$ cat config.mk
export PLATFORM = asap7
export DESIGN_NAME = wl_sweep_scheduler_flat
export DESIGN_NICKNAME = d
export VERILOG_FILES = /design/src/rtl/wl_sweep_scheduler_pkg.sv /design/src/rtl/wl_sweep_scheduler_if.sv /design/src/rtl/wl_sweep_scheduler_cycle_timer.sv /design/src/rtl/wl_sweep_scheduler.sv /design/src/flat_wrapper.sv
export SDC_FILE = /design/constraint.sdc
export NUM_CORES = 1
export LEC_CHECK = 0
export BUFFER_PORTS_ARGS = -buffer_cell BUFx2_ASAP7_75t_R
export CORE_ASPECT_RATIO = 1.1
export CORE_MARGIN = 1.2
export CORE_UTILIZATION = 63
export CORNER = TC
export DETAILED_ROUTE_END_ITERATION = 8
export PLACE_DENSITY = 0.88
export RECOVER_POWER = 100
export SETUP_SLACK_MARGIN = 20.0
export SYNTH_ARGS = -nofsm -noshare
export SYNTH_HDL_FRONTEND = slang
export SYNTH_SLANG_ARGS = --single-unit
$ cat constraint.sdc
# times in ps, capacitances in fF
create_clock -name clk -period 1730 [get_ports clk]
set_input_delay 259.5 -clock clk [delete_from_list [all_inputs] [get_ports clk]]
set_output_delay 259.5 -clock clk [all_outputs]
set_load 10 [all_outputs]
$ cat src/rtl/wl_sweep_scheduler_pkg.sv
// Shared types and widths for the word-length sweep scheduler.
package wl_sweep_scheduler_pkg;
  localparam int FRAC_W   = 8;
  localparam int MSE_W    = 64;
  localparam int CNT_W    = 16;
  localparam int MAX_CHAN = 16;

  typedef enum logic [3:0] {
    S_IDLE, S_APPLY, S_RST, S_SETTLE, S_START, S_WAIT, S_JUDGE, S_NEXT_CH, S_DONE
  } sweep_state_t;

  // Byte idx of a packed per-channel width vector (ch0 in the LSB byte).
  function automatic logic [FRAC_W-1:0] frac_max_of(input logic [MAX_CHAN*FRAC_W-1:0] fm,
                                                    input int idx);
    return fm[idx*FRAC_W +: FRAC_W];
  endfunction
endpackage

$ cat src/rtl/wl_sweep_scheduler_if.sv
// Control/result bundle between the sweep scheduler and the control unit / collector.
interface wl_sweep_scheduler_if #(parameter int NUM_CHAN = 3);
  import wl_sweep_scheduler_pkg::*;
  logic                 go;
  logic [MSE_W-1:0]     mse_limit;
  logic [MSE_W-1:0]     mse_data;
  logic                 mse_valid;
  logic [FRAC_W-1:0]    sw_frac [NUM_CHAN];
  logic                 soft_rstn;
  logic                 start;
  logic                 busy;
  logic                 done;
  logic                 timeout_err;
  logic [CNT_W-1:0]     eval_count;

  modport master (input go, mse_limit, mse_data, mse_valid,
                  output sw_frac, soft_rstn, start, busy, done, timeout_err, eval_count);
  modport slave  (output go, mse_limit, mse_data, mse_valid,
                  input sw_frac, soft_rstn, start, busy, done, timeout_err, eval_count);
endinterface

$ cat src/rtl/wl_sweep_scheduler_cycle_timer.sv
// Loadable down-counter; expired is high while the count sits at zero.
module wl_sweep_scheduler_cycle_timer #(parameter int W = 8) (
  input  logic         clk,
  input  logic         rst,
  input  logic         load,
  input  logic [W-1:0] load_val,
  output logic         expired
);
  logic [W-1:0] cnt;

  always_ff @(posedge clk or posedge rst) begin
    if (rst)              cnt <= '0;
    else if (load)        cnt <= load_val;
    else if (cnt != '0)   cnt <= cnt - W'(1);
  end

  assign expired = (cnt == '0);
endmodule

$ cat src/rtl/wl_sweep_scheduler.sv
// Word-length sweep: per channel, narrows sw_frac until the MSE exceeds the limit.
// state     | meaning
// IDLE      | waiting for go
// APPLY     | write candidate width into sw_frac[ch]
// RST       | datapath soft reset held low
// SETTLE    | pipeline fill after reset release
// START     | one-cycle start pulse to the collector
// WAIT      | waiting for mse_valid or timeout
// JUDGE     | compare captured MSE with limit
// NEXT_CH   | advance to next channel (skips channels with no room)
// DONE      | sweep finished, results held
module wl_sweep_scheduler
  import wl_sweep_scheduler_pkg::*;
#(
  parameter int                         NUM_CHAN    = 3,
  parameter logic [NUM_CHAN*FRAC_W-1:0] FRAC_MAX    = {8'd24, 8'd12, 8'd12},
  parameter logic [FRAC_W-1:0]          FRAC_MIN    = 8'd0,
  parameter int                         RST_CYC     = 4,
  parameter int                         SETTLE_CYC  = 16,
  parameter int                         TIMEOUT_CYC = 2**24
) (
  input logic                 clk,
  input logic                 rst,
  wl_sweep_scheduler_if.master bus
);
  localparam int CH_W = (NUM_CHAN > 1) ? $clog2(NUM_CHAN) : 1;
  localparam logic [CH_W-1:0] LAST_CH = CH_W'(NUM_CHAN - 1);
  localparam logic [MAX_CHAN*FRAC_W-1:0] FM_EXT =
    {{((MAX_CHAN - NUM_CHAN) * FRAC_W){1'b0}}, FRAC_MAX};
  localparam int TMAX = (TIMEOUT_CYC > SETTLE_CYC)
    ? ((TIMEOUT_CYC > RST_CYC) ? TIMEOUT_CYC : RST_CYC)
    : ((SETTLE_CYC > RST_CYC) ? SETTLE_CYC : RST_CYC);
  localparam int TW = (TMAX > 2) ? $clog2(TMAX) : 1;

  sweep_state_t      state, state_nxt;
  logic [CH_W-1:0]   ch;
  logic [FRAC_W-1:0] cand;
  logic [FRAC_W-1:0] best   [NUM_CHAN];
  logic [FRAC_W-1:0] frac_q [NUM_CHAN];
  logic [MSE_W-1:0]  mse_q;
  logic              t_load, t_exp, pass;
  logic [TW-1:0]     t_val;
  logic [FRAC_W-1:0] fm_first, fm_next;

  assign fm_first    = frac_max_of(FM_EXT, 0);
  assign fm_next     = frac_max_of(FM_EXT, int'(ch) + 1);
  assign pass        = (mse_q <= bus.mse_limit);
  assign bus.sw_frac = frac_q;

  wl_sweep_scheduler_cycle_timer #(.W(TW)) u_timer (
    .clk(clk), .rst(rst), .load(t_load), .load_val(t_val), .expired(t_exp)
  );

  // The timer is loaded on entry to each timed phase, so each phase lasts exactly N cycles.
  always_comb begin
    state_nxt = state;
    t_load    = 1'b0;
    t_val     = '0;
    case (state)
      S_IDLE, S_DONE: if (bus.go) state_nxt = (fm_first <= FRAC_MIN) ? S_NEXT_CH : S_APPLY;
      S_APPLY: begin
        state_nxt = S_RST;
        t_load    = 1'b1;
        t_val     = TW'(RST_CYC - 1);
      end
      S_RST: if (t_exp) begin
        state_nxt = S_SETTLE;
        t_load    = 1'b1;
        t_val     = TW'(SETTLE_CYC - 1);
      end
      S_SETTLE: if (t_exp) begin
        state_nxt = S_START;
        t_load    = 1'b1;
        t_val     = TW'(TIMEOUT_CYC - 1);
      end
      S_START: state_nxt = S_WAIT;
      S_WAIT: begin
        if (bus.mse_valid) state_nxt = S_JUDGE;
        else if (t_exp)    state_nxt = S_DONE;
      end
      S_JUDGE:   state_nxt = (pass && cand != FRAC_MIN) ? S_APPLY : S_NEXT_CH;
      S_NEXT_CH: begin
        if (ch == LAST_CH)          state_nxt = S_DONE;
        else if (fm_next > FRAC_MIN) state_nxt = S_APPLY;
      end
      default:   state_nxt = S_IDLE;
    endcase
  end

  always_ff @(posedge clk or posedge rst) begin
    if (rst) begin
      state           <= S_IDLE;
      ch              <= '0;
      cand            <= '0;
      mse_q           <= '0;
      bus.soft_rstn   <= 1'b1;
      bus.start       <= 1'b0;
      bus.busy        <= 1'b0;
      bus.done        <= 1'b0;
      bus.timeout_err <= 1'b0;
      bus.eval_count  <= '0;
      for (int i = 0; i < NUM_CHAN; i++) begin
        best[i]   <= frac_max_of(FM_EXT, i);
        frac_q[i] <= frac_max_of(FM_EXT, i);
      end
    end else begin
      state           <= state_nxt;
      bus.soft_rstn   <= (state_nxt != S_RST);
      bus.start       <= (state_nxt == S_START);
      bus.busy        <= (state_nxt != S_IDLE) && (state_nxt != S_DONE);
      bus.done        <= (state_nxt == S_DONE);
      case (state)
        S_IDLE, S_DONE: if (bus.go) begin
          ch              <= '0;
          cand            <= fm_first - 8'd1;
          bus.timeout_err <= 1'b0;
          bus.eval_count  <= '0;
          for (int i = 0; i < NUM_CHAN; i++) begin
            best[i]   <= frac_max_of(FM_EXT, i);
            frac_q[i] <= frac_max_of(FM_EXT, i);
          end
        end
        S_APPLY: frac_q[ch] <= cand;
        S_WAIT: begin
          if (bus.mse_valid) begin
            mse_q <= bus.mse_data;
            if (bus.eval_count != '1) bus.eval_count <= bus.eval_count + 1'b1;
          end else if (t_exp) begin
            frac_q[ch]      <= best[ch];
            bus.timeout_err <= 1'b1;
          end
        end
        S_JUDGE: begin
          if (pass) begin
            best[ch] <= cand;
            if (cand != FRAC_MIN) cand <= cand - 8'd1;
          end else begin
            frac_q[ch] <= best[ch];
          end
        end
        S_NEXT_CH: if (ch != LAST_CH) begin
          ch   <= ch + 1'b1;
          cand <= fm_next - 8'd1;
        end
        default: ;
      endcase
    end
  end
endmodule
$ cat src/flat_wrapper.sv
// flat-port wrapper written by rule: the top's interface ports become plain ports
module wl_sweep_scheduler_flat import wl_sweep_scheduler_pkg::*;
#(
  parameter int                         NUM_CHAN    = 3,
  parameter logic [NUM_CHAN*FRAC_W-1:0] FRAC_MAX    = {8'd24, 8'd12, 8'd12},
  parameter logic [FRAC_W-1:0]          FRAC_MIN    = 8'd0,
  parameter int                         RST_CYC     = 4,
  parameter int                         SETTLE_CYC  = 16,
  parameter int                         TIMEOUT_CYC = 2**24
)
  (clk, rst, bus_go, bus_mse_limit, bus_mse_data, bus_mse_valid, bus_sw_frac, bus_soft_rstn, bus_start, bus_busy, bus_done, bus_timeout_err, bus_eval_count);
  wl_sweep_scheduler_if #(.NUM_CHAN(NUM_CHAN)) bus_i ();
  input logic clk;
  input logic rst;
  input wire logic [$bits(bus_i.go)-1:0] bus_go;
  input wire logic [$bits(bus_i.mse_limit)-1:0] bus_mse_limit;
  input wire logic [$bits(bus_i.mse_data)-1:0] bus_mse_data;
  input wire logic [$bits(bus_i.mse_valid)-1:0] bus_mse_valid;
  output wire logic [$bits(bus_i.sw_frac)-1:0] bus_sw_frac;
  output wire logic [$bits(bus_i.soft_rstn)-1:0] bus_soft_rstn;
  output wire logic [$bits(bus_i.start)-1:0] bus_start;
  output wire logic [$bits(bus_i.busy)-1:0] bus_busy;
  output wire logic [$bits(bus_i.done)-1:0] bus_done;
  output wire logic [$bits(bus_i.timeout_err)-1:0] bus_timeout_err;
  output wire logic [$bits(bus_i.eval_count)-1:0] bus_eval_count;
  assign bus_i.go = bus_go;
  assign bus_i.mse_limit = bus_mse_limit;
  assign bus_i.mse_data = bus_mse_data;
  assign bus_i.mse_valid = bus_mse_valid;
  assign bus_sw_frac = {>>{bus_i.sw_frac}};
  assign bus_soft_rstn = bus_i.soft_rstn;
  assign bus_start = bus_i.start;
  assign bus_busy = bus_i.busy;
  assign bus_done = bus_i.done;
  assign bus_timeout_err = bus_i.timeout_err;
  assign bus_eval_count = bus_i.eval_count;
  wl_sweep_scheduler #(.NUM_CHAN(NUM_CHAN), .FRAC_MAX(FRAC_MAX), .FRAC_MIN(FRAC_MIN), .RST_CYC(RST_CYC), .SETTLE_CYC(SETTLE_CYC), .TIMEOUT_CYC(TIMEOUT_CYC)) u_core (.clk(clk), .rst(rst), .bus(bus_i));
endmodule
==> metrics.yaml, run 1 <==
post_drt_via_cell_ratio: 7.33
cts-resized-gates: 0
synth_top_flop_cell: "DFFASRHQNx1"
die_y_um: 18.4
drive_gt1_share_pct: 36.2
critPathKind: "input port to async pin"
power_frac_seq_pct: 39.3
die-area_sq_um: 311
grt_pass1_wl_um: 4680
use_m4_pct: 5.01
rsz0062_at_grt: "no"
p_int_mw: 0.199
fin_hold_ws_ps: 57.8
avgSynthCellArea_sq_um: 0.149
critPathBufInv: 3
slowest_stage: "INVx1"
cp_cell_sequence: "BUFx2 -> INVx1 -> BUFx2"
place_area_sq_um: 166
violations: "max-capacitance violations, max-slew violations"
gp_congestion: 0.565
fin_cells: 1428
maxCapViolations: 2
maxSlewViolCount: 302
io_pins: 177
clock_latency_ps: 87
grtUsagem3_pct: 23.6
grt.total_usage_pct: 11.4
fin_worst_skew_ps: 6.94
power.leakage_nw: 137
arrival_ps: 772
crit_path_max_incr_delay_ps: 252
numCtsBuffers: 17
clk_path_buf_depth: 2
fmax_ghz: 1.34
ys_seq_area_share_pct: 44.1
finalHoldViolCount: 0
clk_pin_slew_ps: 18
pwr-share-comb_pct: 29.9
top_usage_layer: "M2"
cts-htree-levels: 4
required_ps: 1753
first_pass_iters: 4
synth_seq_cells: 170
drt-total-wl_um: 2910
grt_max_degree: 129
clock_power_share_pct: 30.8
switchingPower_mw: 0.110
syn_inst: 981
layout_setup_ws_ps: 981
cpMostUsedCell: "BUFx2"
dr_total_vias: 10500
critPathMaxFanout: 97
syn_to_final_growth_pct: 17.1
critPathTopFamily: "buffers and inverters"
portBuffers: 176
final_common_cell: "BUFx2"
root_buffer: "BUFx4"
power.total_mw: 0.309
cp-end-kind: "async pin"
grt_pass1_vias: 9723
wl_per_cell_um: 2.04
min_path_type: "flip-flop to flip-flop"
layout_common_cells: "179 x BUFx2, 170 x DFFASRHQNx1, 170 x TIEHIx1, 94 x OA21x2, 92 x NAND2x1"
utilization_pct: 75.5
ir_drop_mv: 0.837
status: "complete, but fails checks"
async_flop_share_pct: 100
post-cts-setup-buffers: 0
rows: 58
ys_types: 41
dp_cells: 1397
ctsHoldBuffers: 0
slew_headroom_pct: -102
coreArea_sq_um: 227
m2_usage_pct: 24.4
initial_core_util_pct: 64.4
antenna_cells: 0
overflow: 0
fin_crit_ps: 749
period_share_pct: 43.3
hpwl_um: 2200
fin_nets: 1432
switching_share_pct: 35.5
ant_nets: 0
cts_tree: "done"
cts.sinks: 170
post-place-ws_ps: 1056
drtIter0Drc: 343
drc_errors: 0
power.density_nw_per_um2: 1810
cp-start-kind: "input port"
syn_area_sq_um: 146
die_w_um: 16.9
setup_violations: 0
worst_pin_slew_ps: 646
yosys_warnings: 1
finalInstanceArea_sq_um: 171
finalSetupTns_ps: 0
[power groups by stage]
stage | Sequential [mW] | Clock [mW] | Combinational, mW
after floorplan | 0.121 | 0 | 0.0817
after global placement | 0.124 | 0 | 0.0913
after detailed placement | 0.124 | 0 | 0.0927
after CTS | 0.122 | 0.0961 | 0.0929
after global routing | 0.123 | 0.0996 | 0.0965
final | 0.122 | 0.0953 | 0.0925
[kinds of logic (layout without fill, tap and decap cells)]
group / count (synthesis) / in the layout / share of synthesized area (%)
DFF: 170 / 170 / 44.1
buffers and inverters: 127 / 289 / 4.93
and+or+nand+nor: 309 / 309 / 19.7
AOI/OAI and AO/OA: 297 / 297 / 22.9
adders and majority gates: 14 / 14 / 1.26
xor gates and xnor gates: 63 / 63 / 7.07
other: 1 / 170 / 0.0299
[cells in the mapped netlist, types with 7 or more instances]
cell type    count  share of area, %
OA22x2          14               1.4
AO32x1          22               1.8
OAI22x1         26               2.6
OA21x2          94               6.6
AND3x1          50               3.0
OA211x2         22               1.8
XNOR2x2         38               4.2
NAND2x1         91               5.5
AND2x2          48               2.9
OAI21x1         24               1.9
OR2x2           23               1.4
AO221x1          7              0.70
AO21x1          56               3.4
MAJx2           14               1.3
DFFASRHQNx1    170                44
AOI21x1         23               1.8
INVx1           78               2.3
OR3x1           35               2.1
OR4x1           21               1.5
XNOR2x1         14               1.7
OR5x1            8              0.64
XOR2x2          10               1.1
NOR2x1          15              0.90
AND4x1           7              0.49
BUFx2           44               2.2
[flip-flops by register name (all words and copies together) (netlist names)]
name                    flops
u_core.mse_q               64
u_core.best                24
u_core.bus.sw_frac         24
u_core.u_timer.cnt         24
u_core.bus.eval_count      16
u_core.cand                 8
u_core.state                3
u_core.ch                   2
u_core.bus.busy             1
u_core.bus.done             1
u_core.bus.soft_rstn        1
u_core.bus.start            1
u_core.bus.timeout_err      1
[final cells by class]
cell class,instances,area [sq um]
multi-input cells,683,74.0
flip-flops and latches,170,64.4
fillers,1144,55.5
repair buffers,179,13.1
tie cells,170,7.44
clock buffers,20,3.82
inverters,79,3.46
well taps,116,3.38
clock inverters,11,1.49
[layer usage]
layer	routed length [um]	part of all wire, %	vias to the layer above
M1	-	-	3900
M2	937	32	5743
M3	1490	51	721
M4	387	13	105
M5	98	3.4	0
M6	0	0	0
M7	0	0	-
[worst paths after layout]
kind / depth (start not counted) / startpoint / slack [ps] / to
setup / recovery: 3 / rst / 981 / u_core.bus.soft_rstn$_DFF_PP1_
hold / removal: 1 / u_core.best[11]$_DFFE_PP1P_ / 58 / u_core.best[11]$_DFFE_PP1P_
setup reg to reg: 6 / u_core.state[0]$_DFF_PP0_ / 1076 / u_core.mse_q[61]$_DFFE_PP0P_
hold reg to reg: 1 / u_core.best[11]$_DFFE_PP1P_ / 58 / u_core.best[11]$_DFFE_PP1P_
max in group clk: 6 / u_core.state[0]$_DFF_PP0_ / 1076 / u_core.mse_q[61]$_DFFE_PP0P_
min in group asynchronous: 2 / rst / 331 / u_core.u_timer.cnt[16]$_DFFE_PP0P_
Power figures use the tool's default switching activity.
==> run 2, diff against run 1 <==
--- a/config.mk
+++ b/config.mk
@@ -8,10 +8,10 @@
 export BUFFER_PORTS_ARGS = -buffer_cell BUFx2_ASAP7_75t_R
 export CORE_ASPECT_RATIO = 1.1
 export CORE_MARGIN = 1.2
-export CORE_UTILIZATION = 63
+export CORE_UTILIZATION = 58
 export CORNER = TC
 export DETAILED_ROUTE_END_ITERATION = 8
-export PLACE_DENSITY = 0.88
+export PLACE_DENSITY = 0.82
 export RECOVER_POWER = 100
 export SETUP_SLACK_MARGIN = 20.0
 export SYNTH_ARGS = -nofsm -noshare
==> constraint.sdc (replaced) <==
# times in ps, capacitances in fF
create_clock -name clk -period 704 [get_ports clk]
set_input_delay 105.6 -clock clk [delete_from_list [all_inputs] [get_ports clk]]
set_output_delay 105.6 -clock clk [all_outputs]
set_load 10 [all_outputs]
==> run 2 against run 1 <==
The flow still finishes with violations (max-capacitance violations, max-slew violations). Non-clock buffer count grew 1. Setup slack got worse by 800 ps. Register-to-register slack worse by 890 ps. Critical path depth unchanged. Critical path type unchanged. Critical endpoint unchanged. Largest power group unchanged.
==> metrics.yaml, run 2 (synthesized netlist as in run 1, its figures left out) <==
ir_drop_mv: 2.46  # +190%
clk_path_buf_depth: 2  # unchanged
initial_core_util_pct: 58.9  # -5.6 points
grt.total_usage_pct: 10.3  # -1.1 points
fin_crit_ps: 527
maxCapViolations: 1  # -1
die_y_um: 19.0  # +3.7%
largest_reg_flops: 64  # unchanged
utilization_pct: 69.1  # -6.4 points
cts-resized-gates: 0  # unchanged
post-cts-setup-buffers: 0  # unchanged
slew_headroom_pct: -98.8  # +2.9 points
route.m4.wl_um: 382  # -1.3%
die-area_sq_um: 334  # +7.4%
rows: 61  # +5.2%
clock_latency_ps: 87  # about the same
finalHoldViolCount: 0  # unchanged
ctsHoldBuffers: 0  # unchanged
critPathKind: "input port to async pin"
critPathMaxFanout: 70  # -28%
die_w_um: 17.5  # +3.6%
grt_pass1_vias: 9629  # -0.97%
min_path_type: "input port to flip-flop"
drtIter0Drc: 281  # -18%
finalSetupTns_ps: 0  # unchanged
gp_congestion: 0.567  # +0.27%
setup_violations: 0  # unchanged
period_share_pct: 74.8
fmax_ghz: 1.90
dr_total_vias: 10300  # -1.8%
violations: "max-capacitance violations, max-slew violations"
overflow: 0  # unchanged
drc_errors: 0  # unchanged
final_common_cell: "BUFx2"
post_drt_via_cell_ratio: 7.16  # -2.4%
coreArea_sq_um: 248  # +9.5%
regMostFlops: "u_core.mse_q"
clk_pin_slew_ps: 20  # +2 ps
status: "complete, but fails checks"
worst_pin_slew_ps: 636  # -9.38 ps
root_buffer: "BUFx4"
power.leakage_nw: 137  # +0.25%
first_pass_iters: 6  # +2
drive_gt1_share_pct: 36.2  # about the same
power.density_nw_per_um2: 4430  # +140%
hpwl_um: 2150  # -2.3%
grt_max_degree: 129  # unchanged
power.total_mw: 0.759  # +150%
io_pins: 177  # unchanged
cp-start-kind: "input port"
antenna_cells: 0  # unchanged
wl_per_cell_um: 1.97  # -3.5%
layout_common_cells: "179 x BUFx2, 170 x DFFASRHQNx1, 170 x TIEHIx1, 94 x OA21x2, 92 x NAND2x1"
required_ps: 757  # -996 ps
drt-total-wl_um: 2830  # -3.0%
portBuffers: 176  # unchanged
m2Wirelength_um: 969  # +3.4%
fin_worst_skew_ps: 7.71  # +0.776 ps
cts.sinks: 170  # unchanged
maxSlewViolCount: 71  # -76%
arrival_ps: 579  # -193 ps
ant_nets: 0  # unchanged
cts-htree-levels: 4  # unchanged
syn_to_final_growth_pct: 17.4
cp-end-kind: "async pin"
grt_pass1_wl_um: 4600  # -1.9%
rsz0062_at_grt: "no"
numCtsBuffers: 17  # unchanged
fin_nets: 1433  # +0.070%
cts_tree: "done"
m3_length_um: 1380  # -7.6%
run 2: cell count changes in the layout (fill, tap and decap cells not counted), sizes merged:
cell	before	now
CKINVDC	2	3
INV	88	89
run 2: path summary, 6_finish.rpt:
path / to / from / slack, ps / cells after the start
setup / recovery: u_core.bus.soft_rstn$_DFF_PP1_ / rst / 177 / 3
hold / removal: u_core.mse_q[17]$_DFFE_PP0P_ / bus_mse_data[17] / 40 / 2
hold reg to reg: u_core.best[3]$_DFFE_PP1P_ / u_core.best[3]$_DFFE_PP1P_ / 58 / 1
max in group clk: u_core.bus.sw_frac[10]$_DFFE_PP1P_ / u_core.u_timer.cnt[1]$_DFFE_PP0P_ / 185 / 10
min in group asynchronous: u_core.u_timer.cnt[16]$_DFFE_PP0P_ / rst / 168 / 2
setup reg to reg: u_core.bus.sw_frac[10]$_DFFE_PP1P_ / u_core.u_timer.cnt[1]$_DFFE_PP0P_ / 185 / 10
run 2: area by class of cell:
class	instances	area, sq um
Clock inverter	13	1.97
Fill cell	1350	76.6
Tie cell	170	7.44
Timing Repair Buffer	180	13.2
Sequential cell	170	64.4
Inverter	79	3.46
Multi-Input combinational cell	683	73.8
Clock buffer	19	3.62
Tap cell	122	3.56
run 2: routing by layer:
metal	vias up	GRT usage (%)	share of wire (%)
M1	3902	-	-
M2	5652	22.8	34
M7	-	0	0
M3	632	20.5	49
M4	91	5.05	14
M5	0	2.61	3.4
M6	0	0	0
run 2: power by group:
part           internal (mW)  switching, mW
registers              0.263         0.0351
clock network          0.117          0.119
logic                  0.106          0.119
run 2: per-stage QoR:
stage | worst slack (ps) | hold WS [ps] | std cells | cell area (sq um)
finish | 177 | 40.1 | 1436 | 172
global route | 140 | 34.7 | 1436 | 172
CTS | 197 | 39.1 | 1436 | 172
detailed placement | 190 | 57.7 | 1404 | 167
global placement | 194 | 57.2 | 1404 | 167
floorplan | 251 | 54.8 | 1150 | 153
run 2: critical path, stage by stage:
cell   delay (ps)
BUFx2          15
INVx1         236
BUFx2         167
